## src/rtl/qif_pkg.sv

```systemverilog
// Shared types and default parameters for the time-multiplexed QIF neuron array.
package qif_pkg;

    localparam int                 N_NEURONS_DEF = 8;
    localparam logic signed [7:0]  V_RESET_DEF   = -8'sd20;
    localparam logic signed [7:0]  V_PEAK_DEF    = 8'sd50;
    localparam int                 A_SHIFT_DEF   = 6;

    typedef logic signed [7:0] mem_t;

    typedef enum logic [2:0] {
        IDLE,
        LOAD,
        COMPUTE,
        WRITE,
        EMIT,
        DONE
    } state_t;

endpackage

```

## src/rtl/qif_update_core.sv

```systemverilog
// Combinational QIF membrane update: v + (v^2 >> A_SHIFT) + i, with spike detect and saturation.
module qif_update_core
    import qif_pkg::*;
#(
    parameter logic signed [7:0] V_RESET = V_RESET_DEF,
    parameter logic signed [7:0] V_PEAK  = V_PEAK_DEF,
    parameter int                A_SHIFT = A_SHIFT_DEF
) (
    input  mem_t v,
    input  mem_t i,
    output mem_t v_next,
    output logic fired
);

    localparam logic signed [17:0] SAT_MAX = 18'sd127;
    localparam logic signed [17:0] SAT_MIN = -18'sd128;

    logic signed [15:0] v_wide;
    logic        [15:0] v_sq;
    logic signed [17:0] sum;
    logic signed [17:0] peak_wide;

    // NOTE: every output of a combinational block gets a default first so no path leaves it unassigned and infers a latch.
    always_comb begin
        v_next    = '0;
        fired     = 1'b0;
        v_wide    = {{8{v[7]}}, v};
        // |v| <= 128, so the square always fits 16 bits and is non-negative.
        v_sq      = v_wide * v_wide;
        sum       = {{10{v[7]}}, v} + {2'b00, v_sq >> A_SHIFT} + {{10{i[7]}}, i};
        peak_wide = {{10{V_PEAK[7]}}, V_PEAK};

        if (sum >= peak_wide) begin
            fired  = 1'b1;
            v_next = V_RESET;
        end else if (sum > SAT_MAX) begin
            v_next = 8'sd127;
        end else if (sum < SAT_MIN) begin
            v_next = -8'sd128;
        end else begin
            v_next = sum[7:0];
        end
    end

endmodule

```

## src/rtl/qif_neuron_scheduler.sv

```systemverilog
// Sweeps N_NEURONS QIF neurons through one shared update core, emitting spike events with backpressure.
module qif_neuron_scheduler
    import qif_pkg::*;
#(
    parameter int                N_NEURONS = N_NEURONS_DEF,
    parameter logic signed [7:0] V_RESET   = V_RESET_DEF,
    parameter logic signed [7:0] V_PEAK    = V_PEAK_DEF,
    parameter int                A_SHIFT   = A_SHIFT_DEF,
    localparam int               IW        = $clog2(N_NEURONS)
) (
    input  logic                 clk,
    input  logic                 reset,
    input  logic                 start,
    output logic                 busy,
    output logic                 done,
    input  logic                 wr_en,
    input  logic [IW-1:0]        wr_addr,
    input  logic signed [7:0]    wr_data,
    input  logic [IW-1:0]        rd_addr,
    output logic signed [7:0]    rd_data,
    output logic                 spike_valid,
    output logic [IW-1:0]        spike_id,
    input  logic                 spike_ready
);

    localparam logic [IW-1:0] LAST = IW'(N_NEURONS - 1);

    state_t        state, state_nx;
    logic [IW-1:0] idx;
    mem_t          v_mem [N_NEURONS];
    mem_t          i_mem [N_NEURONS];
    mem_t          v_op, i_op, v_res;
    logic          fired_r;
    mem_t          core_v_next;
    logic          core_fired;

    qif_update_core #(
        .V_RESET (V_RESET),
        .V_PEAK  (V_PEAK),
        .A_SHIFT (A_SHIFT)
    ) u_core (
        .v      (v_op),
        .i      (i_op),
        .v_next (core_v_next),
        .fired  (core_fired)
    );

    // NOTE: the V and I arrays are deliberately reset (architectural state must read 0), which keeps them in flops rather than RAM.
    always_ff @(posedge clk) begin
        if (reset) begin
            state   <= IDLE;
            idx     <= '0;
            v_op    <= '0;
            i_op    <= '0;
            v_res   <= '0;
            fired_r <= 1'b0;
            for (int n = 0; n < N_NEURONS; n++) begin
                v_mem[n] <= '0;
                i_mem[n] <= '0;
            end
        end else begin
            state <= state_nx;
            // Host writes land only while idle; a write alongside start is seen by the sweep.
            if (state == IDLE && wr_en)
                i_mem[wr_addr] <= wr_data;
            case (state)
                IDLE:    if (start) idx <= '0;
                LOAD: begin
                    v_op <= v_mem[idx];
                    i_op <= i_mem[idx];
                end
                COMPUTE: begin
                    v_res   <= core_v_next;
                    fired_r <= core_fired;
                end
                WRITE: begin
                    v_mem[idx] <= v_res;
                    if (!fired_r && idx != LAST) idx <= idx + 1'b1;
                end
                EMIT:    if (spike_ready && idx != LAST) idx <= idx + 1'b1;
                default: ;
            endcase
        end
    end

    always_comb begin
        state_nx    = state;
        busy        = 1'b0;
        done        = 1'b0;
        spike_valid = 1'b0;
        spike_id    = '0;
        case (state)
            IDLE:    if (start) state_nx = LOAD;
            LOAD: begin
                busy     = 1'b1;
                state_nx = COMPUTE;
            end
            COMPUTE: begin
                busy     = 1'b1;
                state_nx = WRITE;
            end
            WRITE: begin
                busy = 1'b1;
                if (fired_r)          state_nx = EMIT;
                else if (idx == LAST) state_nx = DONE;
                else                  state_nx = LOAD;
            end
            EMIT: begin
                busy        = 1'b1;
                spike_valid = 1'b1;
                spike_id    = idx;
                if (spike_ready) state_nx = (idx == LAST) ? DONE : LOAD;
            end
            DONE: begin
                done     = 1'b1;
                state_nx = IDLE;
            end
            default: state_nx = IDLE;
        endcase
    end

    assign rd_data = v_mem[rd_addr];

endmodule

```

## config.mk

```make
export PLATFORM = asap7
export DESIGN_NAME = qif_neuron_scheduler
export DESIGN_NICKNAME = d
export VERILOG_FILES = /design/src/rtl/qif_pkg.sv /design/src/rtl/qif_update_core.sv /design/src/rtl/qif_neuron_scheduler.sv
export SDC_FILE = /design/constraint.sdc
export NUM_CORES = 1
export LEC_CHECK = 0
export ABC_AREA = 0
export BUFFER_PORTS_ARGS = -buffer_cell BUFx3_ASAP7_75t_R
export CELL_PAD_IN_SITES_DETAIL_PLACEMENT = 1
export CELL_PAD_IN_SITES_GLOBAL_PLACEMENT = 2
export CORE_UTILIZATION = 30
export CORNER = TC
export DETAILED_ROUTE_END_ITERATION = 10
export PLACE_DENSITY = 0.64
export SKIP_LAST_GASP = 1
export SYNTH_ARGS = -nofsm -noshare
export SYNTH_HDL_FRONTEND = slang
export SYNTH_SLANG_ARGS = --single-unit
```

## constraint.sdc

```tcl
# times in ps, capacitances in fF
create_clock -name clk -period 2120 [get_ports clk]
set_input_delay 424 -clock clk [delete_from_list [all_inputs] [get_ports clk]]
set_output_delay 424 -clock clk [all_outputs]
set_load 5 [all_outputs]
```

Yosys cells after proc, flatten, opt, wreduce, memory -nomap -nowiden:

Memory sizes are Yosys's and may differ from the RTL's. A register that Yosys moved wholly into a read port is not among the register bits.
Index checks and enable logic that the tools add are counted.
Widths: inputs -> output; s select.

* memories kept: 2
* word-level logic and storage cells: 66
* input port bits: 19
* memory bits (writable): 128
* flip-flop bits (word level): 15

* $mul: 1
* equal/unequal tests: 11
* $add $sub $neg: 3
* reductions and logical operators: 11
* magnitude comparators: 3
* muxes and demuxes: 31

Memory list
* i_mem: words 8, width 8, rd ports 1, clocked after Yosys merged registers in 1, write ports 8, line qif_neuron_scheduler.sv:31 `mem_t i_mem [N_NEURONS];`
* v_mem: words 8, width 8, rd ports 2, clocked after Yosys merged registers in 1, write ports 8, line qif_neuron_scheduler.sv:30 `mem_t v_mem [N_NEURONS];`

Operator list (count)
* $mux 8: 5
* $mux 3: 10
* $add 18x18->18: 1
* $ge 18x7->1 const B: 1
* $gt 18x8->1 const B: 1
* $lt 18x8->1 const B: 1
* $mul 8x8->16: 1
* $reduce_or 8->1: 2
* $pmux 3 s5: 1
* $mux 1: 14
* $add 8x11->12: 1
* $eq 3x3->1 const B: 3
* $pmux 3 s3: 1
* $ne 2x2->1 const B: 4
* $eq 3x2->1 const B: 2
* $reduce_and 4->1: 1
* $reduce_or 4->1: 1
* $add 3x1->3 const B: 1
* $eq 3x1->1 const B: 1
* $logic_and 1x1->1: 3
* $logic_not 3->1: 1
* $ne 3x3->1 const B: 1
* $reduce_bool 3->1: 1
* $reduce_and 2->1: 1
* $logic_not 1->1: 1

Longest topological paths before layout:

* depth in word-level cells: 7
* mapped depth: 30
* gate-level depth less buffers: 28

By module:

From an unflattened synthesis, not the netlist that was laid out.

* cell total of the unflattened synthesis: 1152
* area total of the unflattened synthesis: 148.191 um2

By module, submodules not included
* qif_neuron_scheduler: area an instance 117.252 um2, cells an instance 879, times used 1
* qif_update_core: area an instance 30.939 um2, cells an instance 273, times used 1

Least setup slack after synthesis:

No wires, ideal clock.

* path kind: reg-to-reg
* from: reg v_op[7], read port of v_mem
* to: reg v_res[0]
* setup time: 20.4 ps
* clock period less this slack: 1026.5 ps
* arrival: 1006.0 ps
* setup slack: 1093.5 ps
* cell stages (with the launch flop): 30
* required time: 2099.6 ps
* cell sequence: DFFHQNx1 > BUFx2 > INVx1 > BUFx2 > AND2x2 > FAx1 > INVx1 > FAx1 > INVx1 > FAx1 > INVx1 > FAx1 > XNOR2x2 > XNOR2x2 > FAx1 > INVx1 > FAx1 > FAx1 > INVx1 > AND2x2 > OA211x2 > OR5x1 > AO21x1 > AO21x1 > AND4x2 > AO211x2 > AO32x1 > OR2x2 > OA211x2 > AOI211x1

* longest elaborated chain between the ends: 7
* elaborated cells between the ends (all ways): 9

RTL lines
* start, declared: line qif_neuron_scheduler.sv:32 `mem_t v_op, i_op, v_res;`
* $mul 8x8->16: line qif_update_core.sv:29 `v_sq = v_wide * v_wide;`
* $add 8x11->12 (*): line qif_update_core.sv:30 `sum = {{10{v[7]}}, v} + {2'b00, v_sq >> A_SHIFT} + {{10{i[7]}}, i};`
* $add 18x18->18 (*): line qif_update_core.sv:30
* $lt 18x8->1: line qif_update_core.sv:38 `end else if (sum < SAT_MIN) begin`
* $mux 8: line qif_update_core.sv:38
* $mux 8: line qif_update_core.sv:36 `end else if (sum > SAT_MAX) begin`
* $mux 8 (*): line qif_update_core.sv:33 `if (sum >= peak_wide) begin`
* end signal, assigned: line qif_neuron_scheduler.sv:73 `v_res <= core_v_next;`
* end, declared: line qif_neuron_scheduler.sv:32

Every way passes the cells marked *; elsewhere a longest branch is shown, timed or not.
A chain may end at the register's enable or synchronous reset.

Final worst setup path:

Ends and elaborated chain as after synthesis.

==> results.yml <==
synthesis:
  synth_ff_type: "DFFHQNx1"
  ys_ff_latch: 159
  async_flop_share_pct: 0
  syn_nets: 1436
  netlist_instances: 1385
  seq_area_frac_synth_pct: 28.6
  synth_area_sq_um: 162
  yosysUniqueCellTypes: 39
  postSynthAreaPerCell_sq_um: 0.117
  yosys_warnings: 1
final_layout:
  antenna_cells: 0
  syn2layout_area_growth_pct: 4.65
  nNetsFinal: 1394
  final_common_cell: "INVx1"
  layout_common_cells: "INVx1 (177), OR3x1 (175), DFFHQNx1 (158)"
  layout-drive-gt1-share_pct: 30.1
detailed_routing:
  routedWlPerCell_um: 2.75
  dr_wl_m3_mm: 2.07
  vias: 11700
  viasPerCell: 7.68
  drt-total-wl_mm: 4.19
  m4_wirelength_um: 137
  dr.pass1.iters: 3
  drtIter0Drc: 244
  drtAntennaViolNets: 0
  drc: 0
  m2Wirelength_mm: 1.93
timing:
  tightest_slew_ps: 243
  fin_setup_tns_ps: 0
  fmax_ghz: 0.836
  rsz0062_at_grt: "no"
  finalCriticalPeriod_ps: 1196
  hold_viol: 0
  max_slew_margin_pct: 23.9
  fin_skew_ps: 17.2
  slew_viol_final: 0
  timing.final.crit_share_pct: 56.4
  setup-violations-final: 0
critical_path:
  critPathArrivalTime_ps: 1250
  timing.critical_path.mode_cell: "FAx1"
  worstSetupPathType: "flip-flop to flip-flop"
  crit_required_ps: 2175
  crit_fanout: 16
  endpoint_kind: "flip-flop"
  cpMaxStageDelayCell: "FAx1"
  worstSetupStartpointType: "flip-flop"
  cpPeakStageDelay_ps: 118
clocking:
  cts_repair_resize_count: 0
  postCtsHoldBufs: 0
  clk_latency_ps: 89
  clock-root-buffer: "BUFx8"
  cts_max_path_buffers: 2
  htreeDepth: 4
  cts_setup_buffers: 0
  numCtsBuffers: 17
  clk_pin_slew_ps: 14
  cts_sinks: 159
  cts_tree: "done"
global_route:
  grt_pass1_vias: 10900
  grt_max_degree: 116
  grt_usage_pct: 7.92
  grt_overflow: 0
  grt_pass1_wl_mm: 6.29
floorplanning:
  die_x_um: 25.3
  fp.coreArea_sq_um: 533
  initial_core_util_pct: 30.4
  dieArea_sq_um: 638
  rows: 85
  ios: 33
  fp.dieH_um: 25.3
power:
  powerDensity_mw_per_mm2: 1250
  p_total_uw: 212
  peakVddDrop_mv: 0.679
  p_leak_nw: 178
job:
  cap_violations: 0
place:
  hpwlAfterDp_mm: 2.80
  port_buffers: 32
  globalplace.congestion: 0.551
outcome:
  run_status: "finished clean"
hold_path:
  holdCritPathClass: "flip-flop to flip-flop"
[synthesized netlist by cell type (all sizes together) (4+ instances only)]
| cell type | n | area, sq um |
|---|---|---|
| NAND2 | 76 | 6.65 |
| XNOR2 | 38 | 6.09 |
| INV | 178 | 7.79 |
| AND3 | 28 | 2.45 |
| AO21 | 125 | 10.9 |
| OR4 | 8 | 0.816 |
| OA211 | 84 | 9.80 |
| AOI221 | 4 | 0.816 |
| AND4 | 5 | 0.525 |
| OAI21 | 76 | 8.86 |
| AND2 | 76 | 6.65 |
| DFFHQN | 159 | 46.4 |
| OR3 | 175 | 15.3 |
| AND5 | 5 | 0.583 |
| AOI21 | 8 | 0.933 |
| MAJ | 11 | 1.44 |
| XOR2 | 9 | 1.44 |
| AOI211 | 10 | 1.75 |
| AO211 | 9 | 2.10 |
| NOR2 | 50 | 4.37 |
| BUF | 99 | 7.29 |
| OA21 | 67 | 6.84 |
| FA | 32 | 6.53 |
| OR2 | 36 | 3.15 |
[cells by family after synthesis]
logic type      share of synthesized area (%)
fa+ha+maj                                4.92
buf+inv                                  9.30
flops                                    28.6
xor+xnor                                 4.65
simple gates                             25.2
compound gates                           27.3
[area by class of cell]
class / instances / area, sq um
Clock buffer: 28 / 6.46
Inverter: 178 / 7.80
Multi-Input combinational cell: 949 / 101
Timing Repair Buffer: 38 / 3.38
Sequential cell: 159 / 46.4
Tap cell: 170 / 4.96
Fill cell: 2977 / 363
[per-layer routing]
| metal | share of wire (%) | GRT usage, % |
|---|---|---|
| M4 | 3.3 | 1.04 |
| M2 | 46 | 19.7 |
| M7 | 0 | 0 |
| M6 | 0 | 0 |
| M5 | 1.3 | 1.52 |
| M3 | 49 | 16.1 |
[worst paths after layout]
| path | cells after the start | end | from | slack, ps |
|---|---|---|---|---|
| max | 27 | v_res[0] | v_op[7] | 924 |
| min | 2 | v_mem[5][3] | v_mem[5][3] | 63 |
| max reg2reg | 27 | v_res[0] | v_op[7] | 924 |
| min reg2reg | 2 | v_mem[5][3] | v_mem[5][3] | 63 |
[critical path: cells and delay by family (launching register included)]
kind,cells,cell delay [ps]
buf+inv,6,202
compound gates,7,203
simple gates,5,189
xor+xnor,2,82
flops,1,110
fa+ha+maj,7,380
[report_power, final]
group / leakage (nW) / switching (mW) / total, mW / internal, mW
Combinational: 133 / 0.0106 / 0.0191 / 0.00831
Sequential: 34.9 / 0.00230 / 0.0940 / 0.0916
Clock: 9.79 / 0.0367 / 0.0988 / 0.0621
[stage by stage]
stage                     setup slack, ps  instances  util [%]  area (sq um)  hold WS [ps]
after CTS                             917       1522      31.8           170          63.2
after global routing                  871       1522      31.8           170          65.0
after global placement                944       1494      30.6           163          62.8
after detailed placement              926       1494      30.6           163          62.8
after floorplan                      1094       1385         -           162          61.3
final                                 924       1522      31.8           170          62.5
[sequential cells by signal, indices dropped and copies added (netlist names)]
| name | count |
|---|---|
| i_mem | 64 |
| v_mem | 64 |
| i_op | 8 |
| v_op | 8 |
| v_res | 8 |
| idx | 3 |
| state | 3 |
| fired_r | 1 |
Note: power is estimated with default switching activity, not from simulation.
